This design was run with a modified .lib file in place of the original IHP SG13G2 PDK's. Gate delays, capacitances and power were changed (see the excerpt below), so these are not the results of the original IHP SG13G2. The PDK's .lef, .gds and wire RC files are unchanged.

==> config.mk <==
export PLATFORM = ihp-sg13g2
export DESIGN_NAME = mem_arbiter
export DESIGN_NICKNAME = d
export VERILOG_FILES = /design/src/rtl/mem_arbiter.sv
export SDC_FILE = /design/constraint.sdc
export NUM_CORES = 1
export LEC_CHECK = 0
export BUFFER_PORTS_ARGS = -buffer_cell sg13g2_buf_2
export CAP_MARGIN = 20
export CORE_ASPECT_RATIO = 0.5
export CORE_MARGIN = 18
export CORE_UTILIZATION = 47
export CTS_CLUSTER_SIZE = 6
export DETAILED_ROUTE_END_ITERATION = 10
export LIB_FILES = /design/modified/sg13g2_stdcell_typ_1p20V_25C.lib
export PLACE_DENSITY = 0.93
export RECOVER_POWER = 25
export SLEW_MARGIN = 10
export SYNTH_ARGS = -nofsm -noshare
export SYNTH_HDL_FRONTEND = slang
export SYNTH_SLANG_ARGS = --single-unit
==> constraint.sdc <==
create_clock -name clk -period 2.1 [get_ports clk]
set_input_delay 0.105 -clock clk [delete_from_list [all_inputs] [get_ports clk]]
set_output_delay 0.105 -clock clk [all_outputs]
set_load 0.03 [all_outputs]
==> src/rtl/mem_arbiter.sv <==
// Frame-buffer RAM arbiter: grants one engine at a time and issues a single RAM access per grant.
// Define ARB_FIXED_PRIO_EN for fixed lowest-index-wins priority instead of round-robin.
module mem_arbiter #(
  parameter int unsigned N_ENG = 5,
  parameter int unsigned AW    = 16,
  parameter int unsigned DW    = 32
) (
  input  logic                     clk,
  input  logic                     rst_,
  input  logic [N_ENG*DW-1:0]      eng_data,
  input  logic [N_ENG*AW-1:0]      eng_addr,
  input  logic [N_ENG*(DW/8)-1:0]  eng_wben,
  input  logic [N_ENG-1:0]         eng_op,
  input  logic [N_ENG-1:0]         eng_rts,
  output logic [N_ENG-1:0]         eng_rtr,
  output logic [DW-1:0]            bcast_data,
  output logic [N_ENG-1:0]         bcast_xfc,
  output logic                     mem_en,
  output logic                     mem_we,
  output logic [AW-1:0]            mem_addr,
  output logic [DW-1:0]            mem_wdata,
  output logic [DW/8-1:0]          mem_wben,
  input  logic [DW-1:0]            mem_rdata
);

  localparam int unsigned BW = DW / 8;
  localparam int unsigned IW = (N_ENG > 1) ? $clog2(N_ENG) : 1;

  typedef enum logic [2:0] {StIdle, StOffer, StIssue, StWait, StDone} state_e;

  state_e          state;
  logic [IW-1:0]   grant;
  logic [IW-1:0]   win;
  logic [N_ENG-1:0] win_oh;
  logic [N_ENG-1:0] grant_oh;

  logic            sel_rts;
  logic            sel_op;
  logic [AW-1:0]   sel_addr;
  logic [DW-1:0]   sel_data;
  logic [BW-1:0]   sel_wben;

`ifdef ARB_FIXED_PRIO_EN
  always_comb begin
    win = '0;
    for (int k = N_ENG - 1; k >= 0; k--) begin
      if (eng_rts[k]) win = IW'(k);
    end
  end
`else
  logic [IW-1:0] rr_ptr;
  logic [IW-1:0] cand;
  logic          found;

  // Search starts just past the last served engine so every requester gets a turn.
  always_comb begin
    win   = '0;
    cand  = '0;
    found = 1'b0;
    for (int unsigned k = 1; k <= N_ENG; k++) begin
      cand = IW'((32'(rr_ptr) + k) % N_ENG);
      if (!found && eng_rts[cand]) begin
        win   = cand;
        found = 1'b1;
      end
    end
  end
`endif

  assign win_oh   = N_ENG'(1) << win;
  assign grant_oh = N_ENG'(1) << grant;

  always_comb begin
    sel_rts  = 1'b0;
    sel_op   = 1'b0;
    sel_addr = '0;
    sel_data = '0;
    sel_wben = '0;
    for (int unsigned i = 0; i < N_ENG; i++) begin
      if (grant == IW'(i)) begin
        sel_rts  = eng_rts[i];
        sel_op   = eng_op[i];
        sel_addr = eng_addr[i*AW +: AW];
        sel_data = eng_data[i*DW +: DW];
        sel_wben = eng_wben[i*BW +: BW];
      end
    end
  end

  always_ff @(posedge clk or posedge rst_) begin
    if (rst_) begin
      state      <= StIdle;
      grant      <= '0;
`ifndef ARB_FIXED_PRIO_EN
      rr_ptr     <= IW'(N_ENG - 1);
`endif
      eng_rtr    <= '0;
      bcast_data <= '0;
      bcast_xfc  <= '0;
      mem_en     <= 1'b0;
      mem_we     <= 1'b0;
      mem_addr   <= '0;
      mem_wdata  <= '0;
      mem_wben   <= '0;
    end else begin
      unique case (state)
        StIdle: begin
          if (|eng_rts) begin
            grant   <= win;
            eng_rtr <= win_oh;
            state   <= StOffer;
          end
        end
        StOffer: begin
          eng_rtr <= '0;
          if (sel_rts) begin
            mem_en    <= 1'b1;
            mem_we    <= sel_op;
            mem_addr  <= sel_addr;
            mem_wdata <= sel_data;
            mem_wben  <= sel_op ? sel_wben : '0;
`ifndef ARB_FIXED_PRIO_EN
            rr_ptr    <= grant;
`endif
            state     <= StIssue;
          end else begin
            // Withdrawn request: no access, and the engine keeps its turn.
            state <= StIdle;
          end
        end
        StIssue: begin
          mem_en    <= 1'b0;
          mem_we    <= 1'b0;
          mem_addr  <= '0;
          mem_wdata <= '0;
          mem_wben  <= '0;
          if (mem_we) begin
            bcast_xfc <= grant_oh;
            state     <= StDone;
          end else begin
            state <= StWait;
          end
        end
        StWait: begin
          bcast_data <= mem_rdata;
          bcast_xfc  <= grant_oh;
          state      <= StDone;
        end
        StDone: begin
          bcast_xfc <= '0;
          state     <= StIdle;
        end
        default: state <= StIdle;
      endcase
    end
  end

endmodule

==> ihp-sg13g2_excerpts/config.mk <==
# Some lines of ihp-sg13g2/config.mk
# The design's config.mk overrides what is set with ?=.
export DONT_USE_CELLS += \
sg13g2_lgcp_1 \
sg13g2_sighold \
sg13g2_slgcp_1 \
sg13g2_dfrbp_2
export IO_PLACER_V ?= Metal2
export IO_PLACER_H ?= Metal3
export CORE_MARGIN ?= 17.5
export PLACE_DENSITY ?= 0.65
export MIN_ROUTING_LAYER    ?= Metal2
export MAX_ROUTING_LAYER    ?= Metal5
==> ihp-sg13g2_excerpts/tech.lef <==
# Some lines of ihp-sg13g2/lef/sg13g2_tech.lef
LAYER Metal2
  TYPE ROUTING ;
  DIRECTION VERTICAL ;
  PITCH 0.48 ;
  WIDTH 0.20 ;
END Metal2
LAYER Metal3
  TYPE ROUTING ;
  DIRECTION HORIZONTAL ;
  PITCH 0.42 ;
  WIDTH 0.20 ;
END Metal3
LAYER Metal4
  TYPE ROUTING ;
  DIRECTION VERTICAL ;
  PITCH 0.48 ;
  WIDTH 0.20 ;
END Metal4
LAYER Metal5
  TYPE ROUTING ;
  DIRECTION HORIZONTAL ;
  PITCH 0.42 ;
  WIDTH 0.20 ;
END Metal5
# Some lines of ihp-sg13g2/lef/sg13g2_stdcell.lef
SITE CoreSite
  CLASS CORE ;
  SIZE 0.48 BY 3.78 ;
END CoreSite
==> ihp-sg13g2_excerpts/setRC.tcl <==
# Some lines of ihp-sg13g2/setRC.tcl
# Resistance in kohm and capacitance in pF, per um of wire. Final timing uses extracted values instead.
set_layer_rc -layer Metal2 -resistance 2.53519E-03 -capacitance 1.69121E-04
set_layer_rc -layer Metal3 -resistance 1.54329E-03 -capacitance 1.82832E-04
set_layer_rc -layer Metal4 -resistance 6.31424E-04 -capacitance 1.66454E-04
set_layer_rc -layer Metal5 -resistance 6.84051E-04 -capacitance 8.57431E-05
set_wire_rc -signal -resistance 2.07259E-03 -capacitance 1.73072E-04
set_wire_rc -clock -resistance 2.48603E-03 -capacitance 1.44812E-04
==> ihp-sg13g2_excerpts/modified/cells.lib <==
/* Modified .lib (not the original IHP SG13G2 values) */
/* Excerpt of the modified library that the flow read. It holds, for a selection of cell families,
   the type with the most total area after synthesis of the first run. Some cells of the worst setup
   path after synthesis of the first run are included. Delay tables are given for some arcs of that
   path, cut to the rows and columns near its slews and loads. Of an arc's conditions, only those
   that set its delay on the path are kept. The other tables are samples, cut to their first index
   points. Other cells, attributes and tables are omitted. */
/* /design/modified/sg13g2_stdcell_typ_1p20V_25C.lib (modified) */
library (sg13g2_stdcell_typ_1p20V_25C) {
  delay_model : table_lookup;
  capacitive_load_unit (1,pf);
  leakage_power_unit : "1pW";
  time_unit : "1ns";
  voltage_unit : "1V";
  nom_voltage : 1.2;
  power_lut_template (POWER_7x7ds1) {
    variable_1 : input_transition_time;
    variable_2 : total_output_net_capacitance;
  }
  lu_table_template (TIMING_DELAY_7x7ds1) {
    variable_1 : input_net_transition;
    variable_2 : total_output_net_capacitance;
  }
  power_lut_template (passive_POWER_7x1ds1) {
    variable_1 : input_transition_time;
  }
  cell (sg13g2_a22oi_1) {
    area : 10.8486;
    cell_leakage_power : 244.402;
    pin (Y) {
      direction : "output";
      function : "!((A1*A2)+(B1*B2))";
      max_capacitance : 0.3;
      timing () {
        related_pin : "A1";
        timing_sense : negative_unate;
        timing_type : combinational;
        when : "(A2 * B1)";
        cell_rise (TIMING_DELAY_7x7ds1) {
          index_1 ("0.0186, 0.0966");
          index_2 ("0.001, 0.0234");
          values ( \
            "0.0421787, 0.144729", \
            "0.0639818, 0.170708" \
          );
        }
      }
    }
    pin (A1) {
      direction : "input";
      capacitance : 0.00304154;
    }
    pin (A2) {
      direction : "input";
      capacitance : 0.00303378;
    }
    pin (B1) {
      direction : "input";
      capacitance : 0.00297711;
    }
    pin (B2) {
      direction : "input";
      capacitance : 0.00295508;
    }
  }
  cell (sg13g2_and2_1) {
    area : 9.072;
    cell_leakage_power : 229.809;
    pin (X) {
      direction : "output";
      function : "(A*B)";
      max_capacitance : 0.3;
      timing () {
        related_pin : "A";
        timing_sense : positive_unate;
        timing_type : combinational;
        cell_rise (TIMING_DELAY_7x7ds1) {
          index_1 ("0.0186, 0.0966");
          index_2 ("0.001, 0.0234");
          values ( \
            "0.0563529, 0.11482", \
            "0.0837141, 0.143008" \
          );
        }
      }
    }
    pin (A) {
      direction : "input";
      capacitance : 0.00249171;
    }
    pin (B) {
      direction : "input";
      capacitance : 0.0024854;
    }
  }
  cell (sg13g2_buf_1) {
    area : 7.2576;
    cell_leakage_power : 243.801;
    pin (X) {
      direction : "output";
      function : "A";
      max_capacitance : 0.3;
    }
    pin (A) {
      direction : "input";
      capacitance : 0.00235393;
    }
  }
  cell (sg13g2_buf_16) {
    area : 45.36;
    pin (X) {
      direction : "output";
      function : "A";
      max_capacitance : 4.8;
      timing () {
        related_pin : "A";
        timing_sense : positive_unate;
        timing_type : combinational;
        cell_rise (TIMING_DELAY_7x7ds1) {
          index_1 ("0.0186, 0.0966");
          index_2 ("0.001, 0.3744");
          values ( \
            "0.0682829, 0.158529", \
            "0.114204, 0.205907" \
          );
        }
      }
    }
    pin (A) {
      direction : "input";
      capacitance : 0.0177319;
    }
  }
  cell (sg13g2_dfrbpq_1) {
    area : 48.9888;
    cell_leakage_power : 1148.66;
    pin (Q) {
      direction : "output";
      function : "IQ";
      max_capacitance : 0.3;
      timing () {
        related_pin : "CLK";
        timing_sense : non_unate;
        timing_type : rising_edge;
        cell_rise (TIMING_DELAY_7x7ds1) {
          index_1 ("0.0186, 0.0966");
          index_2 ("0.001, 0.0234");
          values ( \
            "0.148496, 0.210478", \
            "0.184189, 0.246717" \
          );
        }
      }
    }
    pin (CLK) {
      direction : "input";
      capacitance : 0.00235423;
      internal_power () {
        rise_power (passive_POWER_7x1ds1) {
          index_1 ("0.0186, 0.0966");
          values ( \
            "0.00673855, 0.0065029" \
          );
        }
      }
    }
    pin (D) {
      direction : "input";
      capacitance : 0.00120668;
    }
    pin (RESET_B) {
      direction : "input";
      capacitance : 0.00432366;
    }
    ff (IQ,IQN) {
      clear : "RESET_B'";
      clocked_on : "CLK";
      next_state : "D";
    }
  }
  cell (sg13g2_inv_1) {
    area : 5.4432;
    cell_leakage_power : 125.376;
    pin (Y) {
      direction : "output";
      function : "!(A)";
      max_capacitance : 0.3;
      timing () {
        related_pin : "A";
        timing_sense : negative_unate;
        timing_type : combinational;
        cell_rise (TIMING_DELAY_7x7ds1) {
          index_1 ("0.0186, 0.0966, 0.174");
          index_2 ("0.001, 0.0234, 0.039");
          values ( \
            "0.0162461, 0.0670686, 0.101228", \
            "0.0314684, 0.100629, 0.13615", \
            "0.0390728, 0.127214, 0.166877" \
          );
        }
      }
    }
    pin (A) {
      direction : "input";
      capacitance : 0.00263805;
    }
  }
  cell (sg13g2_mux4_1) {
    area : 38.1024;
    cell_leakage_power : 1101.99;
    pin (X) {
      direction : "output";
      function : "(A0*(!S0*!S1))+(A1*(S0*!S1))+(A2*(!S0*S1))+(A3*(S0*S1))";
      max_capacitance : 0.3;
      timing () {
        related_pin : "A0";
        timing_sense : positive_unate;
        timing_type : combinational;
        cell_rise (TIMING_DELAY_7x7ds1) {
          index_1 ("0.0186, 0.0966");
          index_2 ("0.001, 0.0234");
          values ( \
            "0.111369, 0.175912", \
            "0.138061, 0.202713" \
          );
        }
      }
      internal_power () {
        related_pin : "S1";
        rise_power (POWER_7x7ds1) {
          index_1 ("0.0186, 0.0966, 0.174");
          index_2 ("0.001, 0.0234");
          values ( \
            "0.00572608, 0.00595647", \
            "0.005952, 0.00623105", \
            "0.0061614, 0.00637246" \
          );
        }
      }
    }
    pin (A0) {
      direction : "input";
      capacitance : 0.003478;
    }
    pin (A1) {
      direction : "input";
      capacitance : 0.00344968;
    }
    pin (A2) {
      direction : "input";
      capacitance : 0.00347631;
    }
    pin (A3) {
      direction : "input";
      capacitance : 0.00355351;
    }
    pin (S0) {
      direction : "input";
      capacitance : 0.010311;
    }
    pin (S1) {
      direction : "input";
      capacitance : 0.00627256;
    }
  }
  cell (sg13g2_nand3_1) {
    area : 9.072;
    cell_leakage_power : 154.317;
    pin (Y) {
      direction : "output";
      function : "!(A*B*C)";
      max_capacitance : 0.3;
    }
    pin (A) {
      direction : "input";
      capacitance : 0.00348452;
    }
    pin (B) {
      direction : "input";
      capacitance : 0.00364148;
    }
    pin (C) {
      direction : "input";
      capacitance : 0.0036048;
    }
  }
  cell (sg13g2_nand4_1) {
    area : 10.8864;
    pin (Y) {
      direction : "output";
      function : "!(A*B*C*D)";
      max_capacitance : 0.3;
      timing () {
        related_pin : "C";
        timing_sense : negative_unate;
        timing_type : combinational;
        cell_fall (TIMING_DELAY_7x7ds1) {
          index_1 ("0.0186, 0.0966, 0.174");
          index_2 ("0.001, 0.0234");
          values ( \
            "0.101363, 0.329106", \
            "0.134195, 0.367491", \
            "0.157137, 0.400858" \
          );
        }
      }
    }
    pin (A) {
      direction : "input";
      capacitance : 0.00347395;
    }
    pin (B) {
      direction : "input";
      capacitance : 0.00364251;
    }
    pin (C) {
      direction : "input";
      capacitance : 0.00366517;
    }
    pin (D) {
      direction : "input";
      capacitance : 0.0036292;
    }
  }
  cell (sg13g2_nor2_1) {
    area : 7.2576;
    cell_leakage_power : 218.918;
    pin (Y) {
      direction : "output";
      function : "!(A+B)";
      max_capacitance : 0.3;
      timing () {
        related_pin : "A";
        timing_sense : negative_unate;
        timing_type : combinational;
        cell_rise (TIMING_DELAY_7x7ds1) {
          index_1 ("0.0186, 0.0966");
          index_2 ("0.001, 0.0234, 0.039");
          values ( \
            "0.0314609, 0.129688, 0.197022", \
            "0.049208, 0.15303, 0.220591" \
          );
        }
      }
    }
    pin (A) {
      direction : "input";
      capacitance : 0.00258458;
    }
    pin (B) {
      direction : "input";
      capacitance : 0.0024812;
    }
  }
  cell (sg13g2_o21ai_1) {
    area : 9.072;
    cell_leakage_power : 245.682;
    pin (Y) {
      direction : "output";
      function : "!((A1+A2)*B1)";
      max_capacitance : 0.3;
      timing () {
        related_pin : "A2";
        timing_sense : negative_unate;
        timing_type : combinational;
        cell_rise (TIMING_DELAY_7x7ds1) {
          index_1 ("0.0186, 0.0966, 0.174");
          index_2 ("0.001, 0.0234");
          values ( \
            "0.0567293, 0.209873", \
            "0.0852605, 0.244432", \
            "0.105286, 0.278191" \
          );
        }
      }
      internal_power () {
        related_pin : "B1";
        rise_power (POWER_7x7ds1) {
          index_1 ("0.0186, 0.0966");
          index_2 ("0.001, 0.0234");
          values ( \
            "0.00176066, 0.00229458", \
            "0.00160122, 0.0020492" \
          );
        }
      }
    }
    pin (A1) {
      direction : "input";
      capacitance : 0.00387728;
    }
    pin (A2) {
      direction : "input";
      capacitance : 0.00384169;
    }
    pin (B1) {
      direction : "input";
      capacitance : 0.00369107;
    }
  }
  cell (sg13g2_or3_1) {
    area : 12.7008;
    cell_leakage_power : 238.969;
    pin (X) {
      direction : "output";
      function : "(A+B+C)";
      max_capacitance : 0.3;
      timing () {
        related_pin : "A";
        timing_sense : positive_unate;
        timing_type : combinational;
        cell_rise (TIMING_DELAY_7x7ds1) {
          index_1 ("0.0186, 0.0966, 0.174");
          index_2 ("0.001, 0.0234, 0.039");
          values ( \
            "0.0490629, 0.10047, 0.133689", \
            "0.0801359, 0.131843, 0.165032", \
            "0.101262, 0.153798, 0.186958" \
          );
        }
      }
    }
    pin (A) {
      direction : "input";
      capacitance : 0.00264611;
    }
    pin (B) {
      direction : "input";
      capacitance : 0.00257818;
    }
    pin (C) {
      direction : "input";
      capacitance : 0.00245114;
    }
  }
  cell (sg13g2_xor2_1) {
    area : 14.5152;
    cell_leakage_power : 449.105;
    pin (X) {
      direction : "output";
      function : "(A^B)";
      max_capacitance : 0.3;
      timing () {
        related_pin : "A";
        timing_sense : non_unate;
        timing_type : combinational;
        cell_rise (TIMING_DELAY_7x7ds1) {
          index_1 ("0.0186, 0.0966, 0.174");
          index_2 ("0.001, 0.0234, 0.039");
          values ( \
            "0.0651861, 0.21164, 0.311947", \
            "0.096947, 0.248381, 0.349014", \
            "0.116384, 0.279309, 0.380784" \
          );
        }
      }
    }
    pin (A) {
      direction : "input";
      capacitance : 0.00488348;
    }
    pin (B) {
      direction : "input";
      capacitance : 0.00436527;
    }
  }
}
(results with the modified .lib)
==> Word-level counts from Yosys, hierarchy flattened <==
Index checks and enable logic that the tools add are counted.
{ "word_totals": {"register_bits": 105, "in_bits": 304, "output_inout_bits": 96, "word_cells": 121} }
{ "classes": {"n_addsub": 5, "div": 5, "magnitude_cmp": 5, "n_eq_ne": 11, "shifts": 2, "muxes": 63, "n_reduce_logical": 19} }
{ "ops": {"columns": ["cell", "count"], "rows": [
  ["2-to-1 mux 32 bit", 6],
  ["remainder unit 32 x 3 -> 32 bit (second input constant)", 5],
  ["2-to-1 mux 16 bit", 6],
  ["one-hot mux 32 bit (2 select lines)", 1],
  ["one-hot mux 16 bit (2 select lines)", 1],
  ["2-to-1 mux 4 bit", 7],
  ["2-to-1 mux 1 bit", 21],
  ["2-to-1 mux 3 bit", 7],
  ["< comparator 3 x 4 -> 1 bit (second input constant)", 5],
  ["binary-select mux 1 bit (select 3 bit)", 5],
  ["one-hot mux 5 bit (3 select lines)", 1],
  ["equality test 3 x 2 -> 1 bit (second input constant)", 4],
  ["one-hot mux 3 bit (4 select lines)", 1],
  ["2-to-1 mux 5 bit", 2],
  ["one-hot mux 5 bit (2 select lines)", 1],
  ["AND reduction 2 bit", 5],
  ["left shift 1 x 3 -> 5 bit (first input constant)", 2],
  ["adder 3 x 2 -> 4 bit (second input constant)", 2],
  ["adder 3 x 3 -> 4 bit (second input constant)", 2],
  ["one-hot mux 4 bit (2 select lines)", 1],
  ["equality test 3 x 1 -> 1 bit (second input constant)", 2],
  ["equality test 3 bit (second input constant)", 2],
  ["logical NOT 3 bit", 2],
  ["!= test 2 bit (second input constant)", 3],
  ["8 further kinds", 16]
]} }

==> Logic depth before layout (Yosys ltp) <==
Gate-level depths: netlist of the first run.
{ "depth": {"word_depth": 20, "depth_mapped": 11, "depth_no_buf": 8} }

==> Worst setup path after synthesis of the first run <==
No wires, ideal clock.
{ "synth_timing": {"path_type": "flip-flop to flip-flop", "start": "register rr_ptr[0]", "end": "register eng_rtr[0]", "setup_time_ns": 0.123, "arrival_time_ns": 1.327, "required_ns": 1.977, "setup_slack_ns": 0.651, "path_stages_with_launch": 11, "path_buffers": 2, "synth_period_minus_slack_ns": 1.449, "cell_sequence": "dfrbpq_1 -> buf_16 -> buf_16 -> nand2_2 -> a22oi_1 -> nand3_1 -> nand4_1 -> nand4_1 -> o21ai_1 -> nand3b_1 -> o21ai_1"} }
{ "synth_via": {"elab_chain_len": 20, "elab_cells_between_ends": 40, "classes_between": "add/sub: 5; div: 5; shift: 1; mux: 21; reduce/logical: 8"} }
{ "synth_rtl": {"columns": ["item", "line_no", "source"], "rows": [
  ["start: declaration", "51", "logic [IW-1:0] rr_ptr;"],
  ["start signal: assignment", "95", "rr_ptr <= IW'(N_ENG - 1);"],
  ["start signal: assignment", "123", "rr_ptr <= grant;"],
  ["adder 3 x 1 -> 4 bit", "61", "cand = IW'((32'(rr_ptr) + k) % N_ENG);"],
  ["remainder unit 32 x 3 -> 32 bit", "61", null],
  ["binary-select mux 1 bit (select 3 bit)", "62", "if (!found && eng_rts[cand]) begin"],
  ["2-to-1 mux 1 bit (not written as such)", "62", null],
  ["2-to-1 mux 1 bit", "62", null],
  ["logical NOT 1 bit", "62", null],
  ["logical AND 1 bit", "62", null],
  ["2-to-1 mux 1 bit", "62", null],
  ["[4 not listed]", null, null],
  ["logical AND 1 bit", "62", null],
  ["2-to-1 mux 1 bit", "62", null],
  ["logical NOT 1 bit", "62", null],
  ["logical AND 1 bit", "62", null],
  ["2-to-1 mux 3 bit (*)", "62", null],
  ["left shift 1 x 3 -> 5 bit (*)", "70", "assign win_oh = N_ENG'(1) << win;"],
  ["2-to-1 mux 5 bit (*)", "108", "if (|eng_rts) begin"],
  ["one-hot mux 5 bit (2 select lines) (*)", "106", "unique case (state)"],
  ["end signal: assignment", "110", "eng_rtr <= win_oh;"],
  ["end: declaration", "15", "output logic [N_ENG-1:0] eng_rtr,"]
]} }
Every way passes the cells marked *; elsewhere a longest branch is shown, timed or not. The select of a mux whose other input is x is not followed.
A chain may end at the register's enable or synchronous reset.

==> Worst setup path after layout of the first run <==
Ends and elaborated chain as after synthesis.

==> The excerpt's cells in the synthesized netlist of the first run <==
{ "synth_cell_usage": {"columns": ["cell", "count", "area_um2"], "rows": [
  ["dfrbpq_1", 105, 5143.8],
  ["mux4_1", 50, 1905.1],
  ["o21ai_1", 81, 734.8],
  ["a22oi_1", 59, 640.1],
  ["nand3_1", 57, 517.1],
  ["buf_1", 50, 362.9],
  ["buf_16", 4, 181.4],
  ["nor2_1", 18, 130.6],
  ["and2_1", 9, 81.6],
  ["inv_1", 15, 81.6],
  ["or3_1", 6, 76.2],
  ["nand4_1", 3, 32.7],
  ["xor2_1", 1, 14.5],
  ["types not in the excerpt (20)", 154, 1936.0],
  ["total", 612, 11838.5]
]} }

==> Slew, load and delay along the worst setup path after synthesis of the first run <==
No wires, ideal clock.
{ "synth_launch": {"path_type": "flip-flop to flip-flop", "launch_clk_at_ns": 0.0000} }
{ "synth_arcs": {"columns": ["cell", "pins", "edges", "input_slew_ns", "fanout", "output_load_pF", "arc_delay_ns"], "rows": [
  ["dfrbpq_1", "CLK to Q", "rise to rise", 0.0000, 1, 0.0180, 0.1870],
  ["buf_16", "A to X", "rise to rise", 0.0784, 7, 0.0473, 0.1148],
  ["buf_16", "A to X", "rise to rise", 0.0345, 10, 0.0382, 0.0867],
  ["nand2_2", "A to Y", "rise to fall", 0.0295, 1, 0.0031, 0.0452],
  ["a22oi_1", "A1 to Y", "fall to rise", 0.0311, 2, 0.0063, 0.0700],
  ["nand3_1", "B to Y", "rise to fall", 0.0740, 3, 0.0097, 0.1624],
  ["nand4_1", "C to Y", "fall to rise", 0.1374, 1, 0.0038, 0.1088],
  ["nand4_1", "C to Y", "rise to fall", 0.0768, 1, 0.0036, 0.1531],
  ["o21ai_1", "A2 to Y", "fall to rise", 0.1072, 3, 0.0093, 0.1476],
  ["nand3b_1", "C to Y", "rise to fall", 0.1320, 2, 0.0061, 0.1616],
  ["o21ai_1", "A2 to Y", "fall to rise", 0.1082, 1, 0.0012, 0.0897]
]} }
{ "synth_path_end": {"arrival_time_ns": 1.3269, "required_ns": 1.9774, "setup_slack_ns": 0.6505} }

(results with the modified .lib)
==> results of run 1 <==
-- final cells by class --
cell class / count / area share (%)
Inverter: 15 / 0.462
Clock buffer: 24 / 4.53
Multi-Input combinational cell: 420 / 33.2
Sequential cell: 105 / 29.1
Timing Repair Buffer: 591 / 32.7
-- metal layers --
metal	part of all wire (%)	wire [um]
Metal2	52	24800
Metal3	34	16300
Metal4	14	6450
Metal5	0.26	124
-- critical path, delay by kind of cell (launching register included) --
| family | cells | cell delay (ps) |
|---|---|---|
| compound gates | 4 | 410 |
| buf+inv | 3 | 600 |
| flops | 1 | 290 |
| simple gates | 4 | 550 |
-- per-stage QoR --
step           instances  worst slack [ps]  cell area (sq um)  hold slack (ps)
2_1_floorplan        612               582              11800              215
5_1_grt             1155            0.0320              17700             43.0
3_5_place_dp        1051               213              15600              247
6_report            1155               128              17700             41.2
3_3_place_gp        1051               341              15600              245
4_1_cts             1155               182              17700             20.1
-- sequential cells by signal, indices dropped and copies added, names as in the netlist --
register	cells
eng_rtr	5
state	3
mem_we	1
grant	3
bcast_xfc	5
mem_wdata	32
mem_en	1
rr_ptr	3
mem_addr	16
mem_wben	4
bcast_data	32
-- logic make-up (layout without fill, tap and decap cells) --
family | after synthesis | in the layout | share of synthesized area [%]
mux | 96 | 96 | 23.2
xor+xnor | 1 | 1 | 0.123
flops | 105 | 105 | 43.4
simple gates | 150 | 150 | 11.6
buf+inv | 87 | 630 | 7.00
compound gates | 173 | 173 | 14.7
-- report_power, final --
group | switching, mW | internal [mW] | total (mW)
clock | 0.593 | 1.22 | 1.82
sequential | 0.411 | 2.37 | 2.79
combinational | 3.25 | 2.25 | 5.51
-- final timing paths --
path / endpoint / slack, ps / start / cells past startpoint
max: eng_rtr[0]$_DFFE_PP0P_ / 130 / rr_ptr[0]$_DFFE_PP0P_ / 11
min: mem_wben[2]$_DFFE_PP0P_ / 40 / eng_wben[18] / 3
max reg2reg: eng_rtr[0]$_DFFE_PP0P_ / 130 / rr_ptr[0]$_DFFE_PP0P_ / 11
min reg2reg: mem_en$_DFFE_PP0P_ / 260 / mem_en$_DFFE_PP0P_ / 2
max in group asynchronous: bcast_data[10]$_DFFE_PP0P_ / 1220 / rst_ / 5
min in group asynchronous: rr_ptr[0]$_DFFE_PP0P_ / 70 / rst_ / 2
-- cells in the final DEF, fill, tap and decap left out, types with 8 or more instances in the layout --
cell type      instances
nor2_1                18
nand3_1               57
buf_16                16
a21oi_1               18
dfrbpq_1             105
o21ai_1               81
buf_2                404
mux2_1                45
nand2_1               20
inv_1                 15
buf_1                111
dlygate4sd3_1         80
a22oi_1               59
and2_1                 9
a21o_1                 9
nand2b_1               8
mux4_1                50
-- repair_timing --
| action | CTS | global route |
|---|---|---|
| gates resized for setup | 0 | 2 |
| hold buffers | 80 | 0 |
| setup buffers | 0 | 0 |
| endpoints found under the setup margin | 0 | 3 |
| hold endpoints to repair | 80 | 0 |
==> results.tsv, run 1 <==
metric	value	unit
synth_common_cells	105 x dfrbpq_1, 81 x o21ai_1, 59 x a22oi_1, 57 x nand3_1	
grtUsagemetal3	19.0	%
max_freq	507	MHz
grt_pass1_wl	67900	um
numCtsBuffers	17	
cp_common_cell	a22oi_1	
tightest_slew	549	ps
yosysUniqueCellTypes	33	
coreArea	24600	sq um
total_power	10.1	mW
num_rows	29	
ant_nets	0	
utilization	71.9	%
drv_fanout	1	
clock_latency	370	ps
first_global_vias	7907	
ys_seq_area_share	43.4	%
diodes	0	
dieArea	38600	sq um
antenna_found_initial	0	
htree_levels	4	
synth_most_common_cell	dfrbpq_1	
dp.final_hpwl	34400	um
grt_overflow_total	0	
worstPathArrival	2220	ps
drc_errors	0	
outcome	finished with violations	
timing.final.crit_share	93.9	%
ys_seq_elements	105	
drive_gt1_share	37.0	%
syn_inst	612	
dr.pass1.iters	6	
wl_per_cell	41.3	um
seqCellArea	5140	sq um
grt_setup_unrepaired	no	
finClkSkew	4.79	ps
crit_required	2350	ps
final_nets	1454	
p_leak	1120	nW
multiInputGateArea	5870	sq um
violations	fanout limit	
worstSetupPathType	register to register	
gr-usage-all-layers	15.8	%
hp-class	primary input to register	
start_util	48.2	%
tns	0	ps
crit_fanout	8	
finalHoldViolations	0	
crit_path_end_kind	register	
gp_congestion	0.621	
die_y	148	um
critPathMaxStageDelay	290	ps
via_per_inst	7.20	
avgSynthCellArea	19.3	sq um
ys.warnings.count	1	
gr-usage-metal4	3.65	%
clockRootBuffer	buf_8	
setup_viol	0	
yosys.area.top_type	dfrbpq_1	
synth_ff_type	dfrbpq_1	
finalMaxSlewViolations	0	
taps	0	
synth_fp_nets	916	
clk_pin_slew_worst_paths	40	ps
cp_slowest_cell	dfrbpq_1	
cts_tree	built	
top_usage_layer	Metal2	
cap_violations	0	
period_minus_slack	1970	ps
gr-usage-metal2	44.4	%
cp-start-kind	register	
crit_chain	buf_4, buf_2, nand2b_1, a22oi_1, a22oi_1, buf_1, nor3_1, or3_1, a21o_1, nand3b_1, o21ai_1	
ios	400	
max-vdd-ir-drop	0.00834	V
finalWirelength	47700	um
vias	8313	
grt_max_degree	17	
portBuffers	399	
clkSinkCount	105	
die_x	260	um
synth_area	11800	sq um
drt-initial-drc-count	1100	
area_growth	49.2	%
nFillCells	967	
cts_buffer_depth	2	
ys_top_cells_by_area	dfrbpq_1 43%, mux4_1 16%, mux2_1 6.9%	
powerDensity	572	nW/um^2
synth_top_area_share	43.4	%
slew_headroom	78.1	%
No activity file was read; power rests on OpenSTA's default activity.
==> run 2, diff against run 1 <==
BUFFER_PORTS_ARGS = -buffer_cell sg13g2_buf_4   (was -buffer_cell sg13g2_buf_2)
(results with the modified .lib)
==> results.tsv, run 2 (synthesis results as in run 1) <==
metric	value	unit	change
htree_levels	4		unchanged
cp-startpoint	rr_ptr[0]$_DFFE_PP0P_		unchanged
grt_max_degree	17		unchanged
clockRootBuffer	buf_8		unchanged
cts_tree	built		unchanged
tns	0	ps	unchanged
dp.final_hpwl	36300	um	was 34400 um
drive_gt1_share	37.2	%	was 37.0%
antenna_found_initial	0		unchanged
num_rows	29		unchanged
whs_path_depth	3		unchanged
hold_start	eng_data[136]		was eng_wben[18]
cts_buffer_depth	2		unchanged
p_leak	1080	nW	was 1120 nW
crit_required	2350	ps	about the same
crit_chain	buf_4, mux2_2, nand3b_1, nand3_1, a21o_1, nand4_1, o21ai_1, nand3b_1, o21ai_1		was buf_4, buf_2, nand2b_1, a22oi_1, a22oi_1, buf_1, nor3_1, or3_1, a21o_1, nand3b_1, o21ai_1
hold_ws	-6.52	ps	was 41.2 ps
numCtsBuffers	17		unchanged
hp-class	primary input to register		unchanged
cp-start-kind	register		unchanged
cp_slowest_cell	dfrbpq_1		unchanged
wl_per_cell	43.7	um	was 41.3 um
dieArea	38600	sq um	unchanged
gr-usage-all-layers	16.7	%	was 15.8%
timing.rr.start	rr_ptr[0]$_DFFE_PP0P_		unchanged
layout_common_cells	399 x buf_4, 105 x dfrbpq_1, 103 x buf_1		was 404 x buf_2, 111 x buf_1, 105 x dfrbpq_1
vias	8324		was 8313
clk_pin_slew_worst_paths	40	ps	about the same
finalMaxSlewViolations	0		unchanged
reg.largest.list	bcast_data (32), mem_wdata (32), mem_addr (16)		unchanged
drc_errors	0		unchanged
diodes	0		unchanged
finalWirelength	50300	um	was 47700 um
clock_latency	370	ps	about the same
max-vdd-ir-drop	0.00474	V	was 0.00834 V
portBuffers	399		unchanged
finalHoldViolations	1		was 0
gp_congestion	0.626		was 0.621
clkSinkCount	105		unchanged
violations	hold timing, fanout limit		was fanout limit
tightest_slew	607	ps	was 549 ps
grt_pass1_wl	71800	um	was 67900 um
die_x	260	um	unchanged
timing.final.crit_share	92.1	%	was 93.9%
cap_violations	0		unchanged
slew_headroom	75.8	%	was 78.1%
layout_setup_ws	165	ps	was 128 ps
taps	0		unchanged
die_y	148	um	unchanged
rr_worst_depth	9		was 11
ios	400		unchanged
drt-initial-drc-count	1034		was 1100
powerDensity	538	nW/um^2	was 572 nW/um^2
max_freq	517	MHz	was 507 MHz
utilization	80.5	%	was 71.9%
finClkSkew	5.40	ps	was 4.79 ps
drv_fanout	1		unchanged
first_global_vias	8128		was 7907
dr.pass1.iters	5		was 6
place_ws	350	ps	was 213 ps
final_nets	1448		was 1454
area_growth	67.1	%	was 49.2%
crit_path_end_kind	register		unchanged
critPathMaxStageDelay	260	ps	was 290 ps
setup_viol	0		unchanged
nFillCells	712		was 967
grt_overflow_total	0		unchanged
crit_fanout	8		unchanged
cts_setup_buffers	0		unchanged
worstSetupPathType	register to register		unchanged
grt_setup_unrepaired	no		unchanged
start_util	48.2	%	unchanged
coreArea	24600	sq um	unchanged
worstPathArrival	2180	ps	was 2220 ps
outcome	finished with violations		unchanged
ant_nets	0		unchanged
period_minus_slack	1940	ps	was 1970 ps
via_per_inst	7.24		was 7.20
layout_commonest_cell	buf_4		was buf_2
## run 2: cell types whose count changed in the layout (fill, tap and decap cells not counted)
cell / delta
buf_4: +397
buf_2: -395
buf_1: -8
buf_8: -1
dlygate4sd2_1: +1
## run 2: final cells by class
cell class	instances	area (sq um)	share of cell area (%)
repair buffers	585	7890	39.9
multi-input cells	420	5870	29.7
clock buffers	24	800	4.04
inverters	15	81.6	0.413
flip-flops and latches	105	5140	26.0
## run 2: worst max-delay path: cells and delay by family, from the launching register on
| family | cells | cell delay, ps |
|---|---|---|
| and+or+nand+nor | 4 | 750 |
| AOI/OAI and AO/OA | 3 | 400 |
| DFF | 1 | 260 |
| muxes | 1 | 170 |
| buffers and inverters | 1 | 220 |
## run 2: worst paths after layout
| path | to | slack, ps |
|---|---|---|
| max | eng_rtr[0]$_DFFE_PP0P_ | 160 |
| min reg2reg | mem_wben[1]$_DFFE_PP0P_ | 290 |
| min in group asynchronous | bcast_data[9]$_DFFE_PP0P_ | 260 |
| max reg2reg | eng_rtr[0]$_DFFE_PP0P_ | 160 |
| max in group asynchronous | bcast_data[16]$_DFFE_PP0P_ | 1160 |
| min | mem_wdata[8]$_DFFE_PP0P_ | -7 |
## run 2: per-layer routing
| layer | part of all wire [%] | vias to the layer above | wire [um] | track usage, % |
|---|---|---|---|---|
| Metal1 | - | 3538 | - | - |
| Metal2 | 53 | 4091 | 26800 | 47.2 |
| Metal3 | 35 | 693 | 17600 | 20.5 |
| Metal4 | 12 | 2 | 5920 | 3.23 |
| Metal5 | 0.018 | - | 9 | 0 |
## run 2: stage by stage
step                      power (mW)  area, sq um  instances
after floorplan                 6.32        11800        612
after global placement          8.12        17700       1045
after detailed placement        8.35        17700       1045
after CTS                       10.3        19800       1149
after global routing            11.1        19800       1149
final                           10.6        19800       1149
## run 2: report_power, final
group / internal, mW / switching [mW]
clock: 1.22 / 0.579
combinational: 2.66 / 3.36
sequential: 2.37 / 0.448
total: 6.26 / 4.38
## run 2: what timing repair did
item	CTS	global route
gates resized for setup	0	1
endpoints found under the hold margin	80	0
setup endpoints to repair	0	1
hold buffers	80	0
